[src/rtl/phys_reg_free_list_pkg.sv]
// phys_reg_free_list_pkg: rename-side sizing, tag and free-list pointer types
package phys_reg_free_list_pkg;
    localparam int NUM_PHYS = 64;
    localparam int NUM_ARCH = 32;
    localparam int PHY_W    = $clog2(NUM_PHYS);
    localparam int DEPTH    = NUM_PHYS - NUM_ARCH;
    localparam int PTR_W    = $clog2(DEPTH) + 1;

    typedef logic [PHY_W-1:0] phy_tag_t;
    typedef logic [PTR_W-1:0] free_ptr_t;

    // Storage index: pointer with the wrap bit stripped
    function automatic logic [PTR_W-2:0] ptr_idx(free_ptr_t p);
        return p[PTR_W-2:0];
    endfunction
endpackage

[src/rtl/phys_reg_free_list_if.sv]
// phys_reg_free_list_if: rename/commit side bundle of the physical tag free list
interface phys_reg_free_list_if;
    import phys_reg_free_list_pkg::*;
    logic             alloc_req;
    logic             alloc_gnt;
    phy_tag_t         alloc_phy;
    logic             commit_alloc;
    logic             free_valid;
    phy_tag_t         free_phy;
    logic             flush;
    logic             empty;
    logic [PHY_W:0]   free_count;
    logic             err;

    modport master (
        output alloc_req, commit_alloc, free_valid, free_phy, flush,
        input  alloc_gnt, alloc_phy, empty, free_count, err
    );
    modport slave (
        input  alloc_req, commit_alloc, free_valid, free_phy, flush,
        output alloc_gnt, alloc_phy, empty, free_count, err
    );
endinterface

[src/rtl/phys_reg_free_list.sv]
// phys_reg_free_list: circular free list of physical tags with speculative head,
// committed head and tail pointers; flush rewinds the head in one cycle.
module phys_reg_free_list
    import phys_reg_free_list_pkg::*;
(
    input  logic               clk,
    input  logic               rst_n,
    phys_reg_free_list_if.slave fl
);
    phy_tag_t  r_fifo [DEPTH];
    free_ptr_t r_head;
    free_ptr_t r_commit_head;
    free_ptr_t r_tail;
    logic      r_err;

    free_ptr_t w_free_count;
    free_ptr_t w_commit_next;
    logic      w_empty;
    logic      w_gnt;
    logic      w_commit_ok;
    logic      w_free_ok;

    assign w_free_count  = r_tail - r_head;
    assign w_empty       = (w_free_count == '0);
    assign w_gnt         = fl.alloc_req && !w_empty && !fl.flush;
    assign w_commit_ok   = fl.commit_alloc && (r_commit_head != r_head);
    assign w_commit_next = r_commit_head + free_ptr_t'(w_commit_ok);
    // Capacity is judged against the committed head after this cycle's retirement,
    // since the ROB returns the old mapping alongside the retiring allocation.
    assign w_free_ok     = fl.free_valid && ((r_tail - w_commit_next) != free_ptr_t'(DEPTH));

    assign fl.alloc_gnt  = w_gnt;
    assign fl.alloc_phy  = r_fifo[ptr_idx(r_head)];
    assign fl.empty      = w_empty;
    assign fl.free_count = (PHY_W+1)'(w_free_count);
    assign fl.err        = r_err;

    always_ff @(posedge clk) begin
        if (!rst_n) begin
            r_head        <= '0;
            r_commit_head <= '0;
            r_tail        <= free_ptr_t'(DEPTH);
            r_err         <= 1'b0;
            for (int i = 0; i < DEPTH; i++)
                r_fifo[i] <= phy_tag_t'(NUM_ARCH + i);
        end else begin
            if (w_free_ok) begin
                r_fifo[ptr_idx(r_tail)] <= fl.free_phy;
                r_tail                  <= r_tail + free_ptr_t'(1);
            end
            r_commit_head <= w_commit_next;
            r_head        <= fl.flush ? w_commit_next : r_head + free_ptr_t'(w_gnt);
            r_err         <= r_err | (fl.commit_alloc && !w_commit_ok) | (fl.free_valid && !w_free_ok);
        end
    end
endmodule
[src/flat_wrapper.sv]
// flat-port wrapper written by rule: the top's interface ports become plain ports
module phys_reg_free_list_flat import phys_reg_free_list_pkg::*;
  (clk, rst_n, fl_alloc_req, fl_commit_alloc, fl_free_valid, fl_free_phy, fl_flush, fl_alloc_gnt, fl_alloc_phy, fl_empty, fl_free_count, fl_err);
  phys_reg_free_list_if fl_i ();
  input  logic clk;
  input  logic rst_n;
  input wire logic [$bits(fl_i.alloc_req)-1:0] fl_alloc_req;
  input wire logic [$bits(fl_i.commit_alloc)-1:0] fl_commit_alloc;
  input wire logic [$bits(fl_i.free_valid)-1:0] fl_free_valid;
  input wire logic [$bits(fl_i.free_phy)-1:0] fl_free_phy;
  input wire logic [$bits(fl_i.flush)-1:0] fl_flush;
  output wire logic [$bits(fl_i.alloc_gnt)-1:0] fl_alloc_gnt;
  output wire logic [$bits(fl_i.alloc_phy)-1:0] fl_alloc_phy;
  output wire logic [$bits(fl_i.empty)-1:0] fl_empty;
  output wire logic [$bits(fl_i.free_count)-1:0] fl_free_count;
  output wire logic [$bits(fl_i.err)-1:0] fl_err;
  assign fl_i.alloc_req = fl_alloc_req;
  assign fl_i.commit_alloc = fl_commit_alloc;
  assign fl_i.free_valid = fl_free_valid;
  assign fl_i.free_phy = fl_free_phy;
  assign fl_i.flush = fl_flush;
  assign fl_alloc_gnt = fl_i.alloc_gnt;
  assign fl_alloc_phy = fl_i.alloc_phy;
  assign fl_empty = fl_i.empty;
  assign fl_free_count = fl_i.free_count;
  assign fl_err = fl_i.err;
  phys_reg_free_list u_core (.clk(clk), .rst_n(rst_n), .fl(fl_i));
endmodule
[config.mk]
export PLATFORM = asap7
export DESIGN_NAME = phys_reg_free_list_flat
export DESIGN_NICKNAME = d
export VERILOG_FILES = /design/src/rtl/phys_reg_free_list_pkg.sv /design/src/rtl/phys_reg_free_list_if.sv /design/src/rtl/phys_reg_free_list.sv /design/src/flat_wrapper.sv
export SDC_FILE = /design/constraint.sdc
export NUM_CORES = 1
export LEC_CHECK = 0
export ABC_AREA = 1
export BUFFER_PORTS_ARGS = -buffer_cell BUFx2_ASAP7_75t_R
export CAP_MARGIN = 15
export CELL_PAD_IN_SITES_DETAIL_PLACEMENT = 2
export CELL_PAD_IN_SITES_GLOBAL_PLACEMENT = 2
export CORE_ASPECT_RATIO = 1.75
export CORE_UTILIZATION = 41
export CORNER = TC
export DETAILED_ROUTE_END_ITERATION = 16
export GPL_TIMING_DRIVEN = 0
export PLACE_DENSITY = 0.84
export RECOVER_POWER = 25
export SLEW_MARGIN = 10
export SYNTH_ARGS = -nofsm -noshare
export SYNTH_HDL_FRONTEND = slang
export SYNTH_SLANG_ARGS = --single-unit
[constraint.sdc]
# times in ps, capacitances in fF
create_clock -name clk -period 845 [get_ports clk]
set_input_delay 84.5 -clock clk [delete_from_list [all_inputs] [get_ports clk]]
set_output_delay 84.5 -clock clk [all_outputs]
set_load 2 [all_outputs]
Word level (Yosys, flattened, before mapping)
Memory sizes are Yosys's and may differ from the RTL's. A register that Yosys moved wholly into a read port is not among the register bits. Index checks and enable logic that the tools add are counted. W data, S select, Z words.

Register bits: 19. Memory bits (writable): 192. Input port bits: 12. Output and inout port bits: 16. Memories: 1.

Memory list: u_core.r_fifo (words 32, width 6, rd ports 1, clocked after memory_dff 1, write ports 32, RTL line phys_reg_free_list.sv:10) `phy_tag_t r_fifo [DEPTH];`.

$add $sub $neg: 5. Eq/ne operators: 2. Multiplexer cells: 9. Bitwise gates (word level): 2. Reduce and logical (&&, ||, !) cells: 12.

Operator list (number): $add A6 B1 Y6 (2); $mux W6 (2); $sub A6 B6 Y6 (2); $mux W5 (2); $add A6 B1 Y6 const B (1); $logic_and A1 B1 Y1 (6); $logic_not A6 Y1 (1); $ne A6 B6 Y1 (1); $ne A6 B6 Y1 const B (1); $reduce_or A6 Y1 (1); $mux W1 (5); $logic_not A1 Y1 (4); $or A1 B1 Y1 (2).

Depth between registers and ports, before layout
Gate-level depths: netlist of run 1.

Depth in word-level cells: 11. Depth in mapped cells: 18.

Worst setup path before layout of run 1
No wires, ideal clock.

Path kind: reg-to-reg. From: register u_core.r_head[0]. To: register u_core.r_head[5]. Setup time: 20.8 ps. Data arrival time: 565.0 ps. Data required time: 824.2 ps. Setup slack: 259.1 ps. Cell stages (with the launch flop): 19. Buffers on the path: 3. Period minus slack after synthesis: 585.9 ps. Cell sequence: DFFHQNx1 > BUFx2 > BUFx2 > BUFx2 > NOR2x1 > FAx1 > OA22x2 > AO22x1 > FAx1 > XOR2x2 > XOR2x2 > NOR3x1 > OR3x1 > NOR2x1 > NAND2x1 > NOR2x1 > AND3x1 > XOR2x2 > AOI21x1.

Cells in the longest elaborated chain, start to end: 7. Elaborated cells between the ends (all ways): 10. Classes of those cells: add/sub: 3; eq/ne: 1; mux: 1; reduce/logical: 5.

Ends and longest elaborated chain: start: declaration (RTL line phys_reg_free_list.sv:11) `free_ptr_t r_head;`; start signal: assignment (RTL line phys_reg_free_list.sv:52) `r_head <= fl.flush ? w_commit_next : r_head + free_ptr_t'(w_gnt);`; $sub A6 B6 Y6 (RTL line phys_reg_free_list.sv:23) `assign w_free_count = r_tail - r_head;`; named net fl_free_count[5] (RTL line flat_wrapper.sv:15) `output wire logic [$bits(fl_i.free_count)-1:0] fl_free_count;`; $logic_not A6 Y1 (RTL line phys_reg_free_list.sv:24) `assign w_empty = (w_free_count == '0);`; named net fl_empty (RTL line flat_wrapper.sv:14) `output wire logic [$bits(fl_i.empty)-1:0] fl_empty;`; $logic_not A1 Y1 (RTL line phys_reg_free_list.sv:25) `assign w_gnt = fl.alloc_req && !w_empty && !fl.flush;`; $logic_and A1 B1 Y1 (2 in a row) (RTL line phys_reg_free_list.sv:25); $add A6 B1 Y6 (RTL line phys_reg_free_list.sv:52); $mux W6 (RTL line phys_reg_free_list.sv:52).

The timed path passes the listed nets, and every way through them passes these cells. A chain may end at the register's enable or synchronous reset.

Final worst setup path of run 1
From: register u_core.r_head[0]. To: output port fl_alloc_gnt.

Cells in the longest elaborated chain, start to end: 5.

Ends and longest elaborated chain: $sub A6 B6 Y6 (RTL line phys_reg_free_list.sv:23); $logic_not A6 Y1 (RTL line phys_reg_free_list.sv:24); $logic_not A1 Y1 (RTL line phys_reg_free_list.sv:25); $logic_and A1 B1 Y1 (2 in a row) (RTL line phys_reg_free_list.sv:25); end: declaration (RTL line flat_wrapper.sv:12) `output wire logic [$bits(fl_i.alloc_gnt)-1:0] fl_alloc_gnt;`.

Every way passes these cells.

==> metrics.yaml, run 1 <==
yosys:
  avgSynthCellArea_sq_um: 0.1251
  synthCells: 1357
  ys_seq_area_share_pct: 36.24
  synth-seq-cells: 211
  synthesis.nets: 1372
  ys_types: 32
  synth_area_leader_cell: "DFFHQNx1"
  ys_warn_count: 1
  synth.most_common_cell: "NOR2x1"
  ys_top_cells_by_count: "NOR2x1, AO21x1, DFFHQNx1, AND2x2, INVx1"
  synthTopCellsByArea: "DFFHQNx1, NOR2x1, AO21x1, OAI22x1, AND2x2"
  synth_area_sq_um: 169.8
  async_flop_share_pct: 0
  synth_ff_type: "DFFHQNx1"
  synth_top_area_share_pct: 36.24
routing:
  drt_iter0_drc: 171
  drc_errors: 0
  vias_per_cell: 7.834
  first_pass_iters: 6
  antenna_left: 0
  wire_per_inst_um: 3.458
  num_vias: 12500
  routed_wl_um: 5516
timing:
  fmax_mhz: 1392
  finalHoldViolations: 0
  worst_slew_pin_slew_ps: 129.7
  slew_headroom_pct: 59.47
  clock_skew_ps: 6.391
  min_period_ps: 718.4
  rsz0062_at_grt: "no"
  drv_slew: 0
  tns_ps: 0
  finalCritPeriodShare_pct: 85.02
  setup_viol: 0
  setup_slack_ps: 126.6
floorplanning:
  dieHeight_um: 28.92
  dieArea_sq_um: 502.7
  start_util_pct: 41.41
  chipWidth_um: 17.38
  pin_count: 28
  rows: 99
  core-area_sq_um: 409.9
finish:
  seq_area_sq_um: 61.53
  multi_input_area_sq_um: 96.74
  area_delta_synth_final_pct: 7.154
  diodes: 0
  fillers: 2620
  drive_above_1_share_pct: 21.26
  fin_nets: 1406
critical_path:
  crit_path_max_fanout: 10
  critPathBufInv: 6
  endpoint_kind: "primary output"
  startpoint_type: "register"
  max_stage_delay_ps: 70
  critPathArrivalTime_ps: 634
  worstPathRequired_ps: 761
  path_cells: "BUFx2 > BUFx2 > BUFx2 > NOR2x1 > FAx1 > OA22x2 > AO22x1 > FAx1 > INVx1 > OR4x1 > NOR3x1 > OR3x1 > INVx1 > BUFx2"
  crit_top_cell: "BUFx2"
  path_delay_family: "buffers and inverters"
  slowest_stage: "DFFHQNx1"
  crit_type: "reg -> out"
clocking:
  clock_path_buffers: 3
  cts_buffers: 13
  htreeDepth: 1
  ctsResizeCount: 0
  clk_pin_slew_worst_paths_ps: 17
  clk_latency_ps: 81
  cts_tree: "built"
  hold_buffers: 0
  postCtsSetupRepairBufs: 0
  cts_root_buf: "BUFx8"
  clock-sinks: 211
place:
  io_buffers: 19
  gp_congestion: 0.6434
  hpwl_um: 4139
  dp_slack_ps: 176.2
status:
  status: "completed"
grt:
  grtUsagem4_pct: 1.830
  grt_pass1_vias: 12070
  grt_usage_pct: 13.13
  overflow: 0
  grt_pass1_wl_um: 7709
  groute.layer.m3.usage_pct: 32.70
  m2_usage_pct: 23.79
  busiest_layer: "M3"
  grt_max_degree: 25
run:
  maxCapViolCount: 0
hold_path:
  min_path_type: "in -> reg"
power:
  leakage_nw: 155.9
  powerDensity_nw_per_um2: 4216
  irDropWorstVdd_uv: 2586
area by class of cell:
| type | count | area share [%] |
|---|---|---|
| clock buffers | 20 | 2.653 |
| repair buffers | 19 | 0.7614 |
| multi-input cells | 951 | 53.18 |
| clock inverters | 1 | 0.1924 |
| well taps | 198 | 3.174 |
| plain buffers | 89 | 3.631 |
| tie cells | 1 | 0.02404 |
| inverters | 105 | 2.565 |
| flip-flops and latches | 211 | 33.82 |
layout by cell type (no fill, tap or decap), drive strengths merged, types with 4 or more instances in the layout:
| cell type | count |
|---|---|
| XOR2 | 21 |
| INV | 105 |
| AND2 | 112 |
| AO21 | 228 |
| AO31 | 12 |
| XNOR2 | 4 |
| OA21 | 8 |
| DFFHQN | 211 |
| NAND2 | 65 |
| AND3 | 63 |
| BUF | 128 |
| OAI22 | 71 |
| OAI21 | 26 |
| OR3 | 10 |
| NOR2 | 231 |
| AOI21 | 55 |
| NAND3 | 33 |
registers in the layout (all words and copies together), names as in the netlist:
register,cells
u_core.r_commit_head,6
u_core.r_fifo,192
u_core.fl.err,1
u_core.r_tail,6
u_core.r_head,6
where the power goes:
part	total, W	internal [W]	switching (W)
Combinational	0.000228	0.0000778	0.000150
Sequential	0.000311	0.000306	0.00000518
Clock	0.000228	0.000119	0.000109
worst min-delay path, cell delays in order:
cell	delay (ps)
BUFx2	16
AND3x1	15
OA21x2	22
logic make-up (layout without fill, tap and decap cells):
logic type / count (synthesis) / in the layout / synth area share [%]
and+or+nand+nor: 517 / 517 / 28.26
other: 1 / 1 / 0.02576
adders and majority gates: 3 / 3 / 0.3607
xor gates and xnor gates: 25 / 25 / 2.362
buffers and inverters: 194 / 234 / 6.750
AOI/OAI and AO/OA: 406 / 406 / 26.00
DFF: 211 / 211 / 36.24
through the flow:
stage / instances / cell area, sq um / utilization [%] / total power [W] / hold WS (ps)
6_report: 1595 / 181.9 / 44.38 / 0.0007670 / 43.56
5_1_grt: 1595 / 181.9 / 44.38 / 0.0007799 / 38.67
4_1_cts: 1595 / 182.1 / 44.42 / 0.0007677 / 39.29
3_5_place_dp: 1574 / 176.9 / 43.16 / 0.0005484 / 50.83
3_3_place_gp: 1574 / 176.9 / 43.16 / 0.0005461 / 50.11
2_1_floorplan: 1357 / 169.8 / - / 0.0004913 / 48.77
layer usage:
metal	wire length (um)	share of wire, %	vias to the layer above
M1	-	-	4545
M2	1720	31	7234
M3	3189	58	613
M4	363	6.6	103
M5	241	4.4	0
M6	0	0	0
M7	0	0	-
path summary, 6_finish.rpt:
kind	startpoint	cells after the start	slack [ps]	endpoint
worst max-delay path	u_core.r_head[0]	14	127	fl_alloc_gnt
worst min register to register	u_core.r_fifo[6][0]	1	51	u_core.r_fifo[6][0]
worst min-delay path	fl_free_valid	3	44	u_core.fl.err
worst max register to register	u_core.r_head[0]	18	174	u_core.r_head[5]
(Power assumes the default switching activity.)
==> run 2, diff against run 1 <==
CORE_UTILIZATION = 45   (was 41)
PLACE_DENSITY = 0.91   (was 0.84)
==> run 2 against run 1 <==
  * Worst setup slack got worse by 0.93 ps
  * Cell count down 0.56%
  * Sequential share of layout area about the same
  * Highest routed layer is now M6
  * Clock power up 6%
  * Routed wire length is 2.1% lower
  * Total power grew 1.7%
  * Sequential cell count stayed put
==> metrics.yaml, run 2 (same netlist as run 1, synthesis figures left out) <==
status:
  status: "completed"
critical_path:
  crit_path_max_fanout: 10  # unchanged
  worstPathRequired_ps: 761  # about the same
  crit_top_cell: "BUFx2"
  path_cells: "BUFx2 > BUFx2 > BUFx2 > NOR2x1 > FAx1 > OA22x2 > AO22x1 > FAx1 > XOR2x2 > XOR2x2 > NOR3x1 > OR3x1 > INVx1 > BUFx2"
  max_stage_delay_ps: 70  # about the same
  crit_type: "reg -> out"
  rr_endpoint: "u_core.r_head[5]"
  endpoint_kind: "primary output"
  critPathBufInv: 5  # -1
  rr_worst_depth: 18  # unchanged
  slowest_stage: "DFFHQNx1"
  critPathArrivalTime_ps: 635  # about the same
  path_delay_family: "buffers and inverters"
  startpoint_type: "register"
  r2r_setup_slack_ps: 165  # -9 ps
  reg2reg_from: "u_core.r_head[0]"
clocking:
  clk_pin_slew_worst_paths_ps: 19  # +2 ps
  ctsResizeCount: 0  # unchanged
  cts_buffers: 13  # unchanged
  cts_root_buf: "BUFx8"
  hold_buffers: 0  # unchanged
  clk_latency_ps: 85  # +4 ps
  clock_path_buffers: 3  # unchanged
  htreeDepth: 1  # unchanged
  cts_tree: "built"
  postCtsSetupRepairBufs: 0  # unchanged
  clock-sinks: 211  # unchanged
timing:
  min_period_ps: 719.3  # +0.9310 ps
  setup_viol: 0  # unchanged
  whs_ps: 42.04  # -1.517 ps
  fmax_mhz: 1390  # -0.13%
  rsz0062_at_grt: "no"
  finalCritPeriodShare_pct: 85.13  # +0.11 points
  clock_skew_ps: 9.682  # +3.291 ps
  worst_slew_pin_slew_ps: 135.9  # +6.191 ps
  drv_slew: 0  # unchanged
  slew_headroom_pct: 57.54  # -1.9 points
  finalHoldViolations: 0  # unchanged
  tns_ps: 0  # unchanged
run:
  maxCapViolCount: 0  # unchanged
routing:
  routed_wl_um: 5401  # -2.1%
  num_vias: 12520  # +0.18%
  drc_errors: 0  # unchanged
  wire_per_inst_um: 3.405  # -1.5%
  antenna_left: 0  # unchanged
  vias_per_cell: 7.893  # +0.75%
  drt_iter0_drc: 218  # +27%
  first_pass_iters: 4  # -2
power:
  powerDensity_nw_per_um2: 4282  # +1.6%
  irDropWorstVdd_uv: 2076  # -20%
  leakage_nw: 156.8  # +0.55%
grt:
  grt_pass1_vias: 12150  # +0.70%
  grt_usage_pct: 13.91  # +0.79 points
  grt_max_degree: 28  # +12%
  grt_pass1_wl_um: 7617  # -1.2%
  overflow: 0  # unchanged
finish:
  diodes: 0  # unchanged
  top_register: "u_core.r_fifo"
  area_delta_synth_final_pct: 7.248  # about the same
  drive_above_1_share_pct: 21.32  # +0.056 points
  final_common_cell: "NOR2x1"
  fin_cells: 1586  # -0.56%
  largest_reg_flops: 192  # unchanged
  fin_nets: 1406  # unchanged
  final_cell_mix: "NOR2x1, AO21x1, DFFHQNx1"
  final_cell_area_sq_um: 182.1  # about the same
place:
  place_inst: 1564  # -0.64%
  gp_congestion: 0.6431  # about the same
  io_buffers: 19  # unchanged
  place_area_sq_um: 176.6  # -0.16%
  hpwl_um: 4075  # -1.5%
floorplanning:
  dieHeight_um: 27.69  # -4.2%
  dieArea_sq_um: 462.0  # -8.1%
  core-area_sq_um: 371.4  # -9.4%
  pin_count: 28  # unchanged
  chipWidth_um: 16.68  # -4.0%
  start_util_pct: 45.71  # +4.3 points
  rows: 94  # -5.1%
hold_path:
  min_to: "u_core.fl.err"
  min_path_type: "in -> reg"
  hold_depth: 3  # unchanged
  min_from: "fl_free_valid"
[run 2: how the worst max path moves through the flow]
stage	startpoint	to	slack, ps	cells past startpoint
6_report	u_core.r_head[0]	fl_alloc_gnt	126	14
5_1_grt	u_core.r_head[0]	fl_alloc_gnt	104	14
4_1_cts	u_core.r_head[0]	fl_alloc_gnt	124	14
3_5_place_dp	u_core.r_head[0]	u_core.r_head[5]	172	18
3_3_place_gp	u_core.r_head[0]	u_core.r_head[4]	184	18
2_1_floorplan	u_core.r_head[0]	u_core.r_head[5]	259	18
[run 2: layout make-up]
class	count	area, sq um
plain buffers	89	6.605
clock buffers	17	4.797
clock inverters	5	0.8311
fillers	2448	189.3
inverters	105	4.666
multi-input cells	951	96.74
flip-flops and latches	211	61.53
well taps	188	5.482
tie cells	1	0.04374
repair buffers	19	1.385
[run 2: layer usage]
| metal | vias to the layer above | routed length (um) | track usage (%) | part of all wire, % |
|---|---|---|---|---|
| M7 | - | 0 | 0 | 0 |
| M2 | 7121 | 1636 | 25.74 | 30 |
| M5 | 2 | 234 | 4.358 | 4.3 |
| M3 | 732 | 3089 | 34.40 | 57 |
| M4 | 117 | 439 | 1.896 | 8.1 |
| M6 | 0 | 1 | 0 | 0.019 |
| M1 | 4546 | - | - | - |
[run 2: power breakdown]
| group | internal [W] | switching, W |
|---|---|---|
| combinational | 0.0000778 | 0.000149 |
| sequential | 0.000305 | 0.00000507 |
| clock | 0.000126 | 0.000116 |
[run 2: per-stage QoR]
step	setup slack (ps)	utilization, %	total power (W)
floorplan	259.1	-	0.0004913
global placement	184.4	47.56	0.0005443
detailed placement	172.1	47.56	0.0005468
CTS	124.1	49.07	0.0007798
global route	104.3	49.02	0.0007914
finish	125.7	49.02	0.0007796
[run 2: tightest hold or removal path, delay by kind of cell]
kind,cells,cell delay (ps)
buffers and inverters,1,16
and+or+nand+nor,1,15
AOI/OAI and AO/OA,1,23
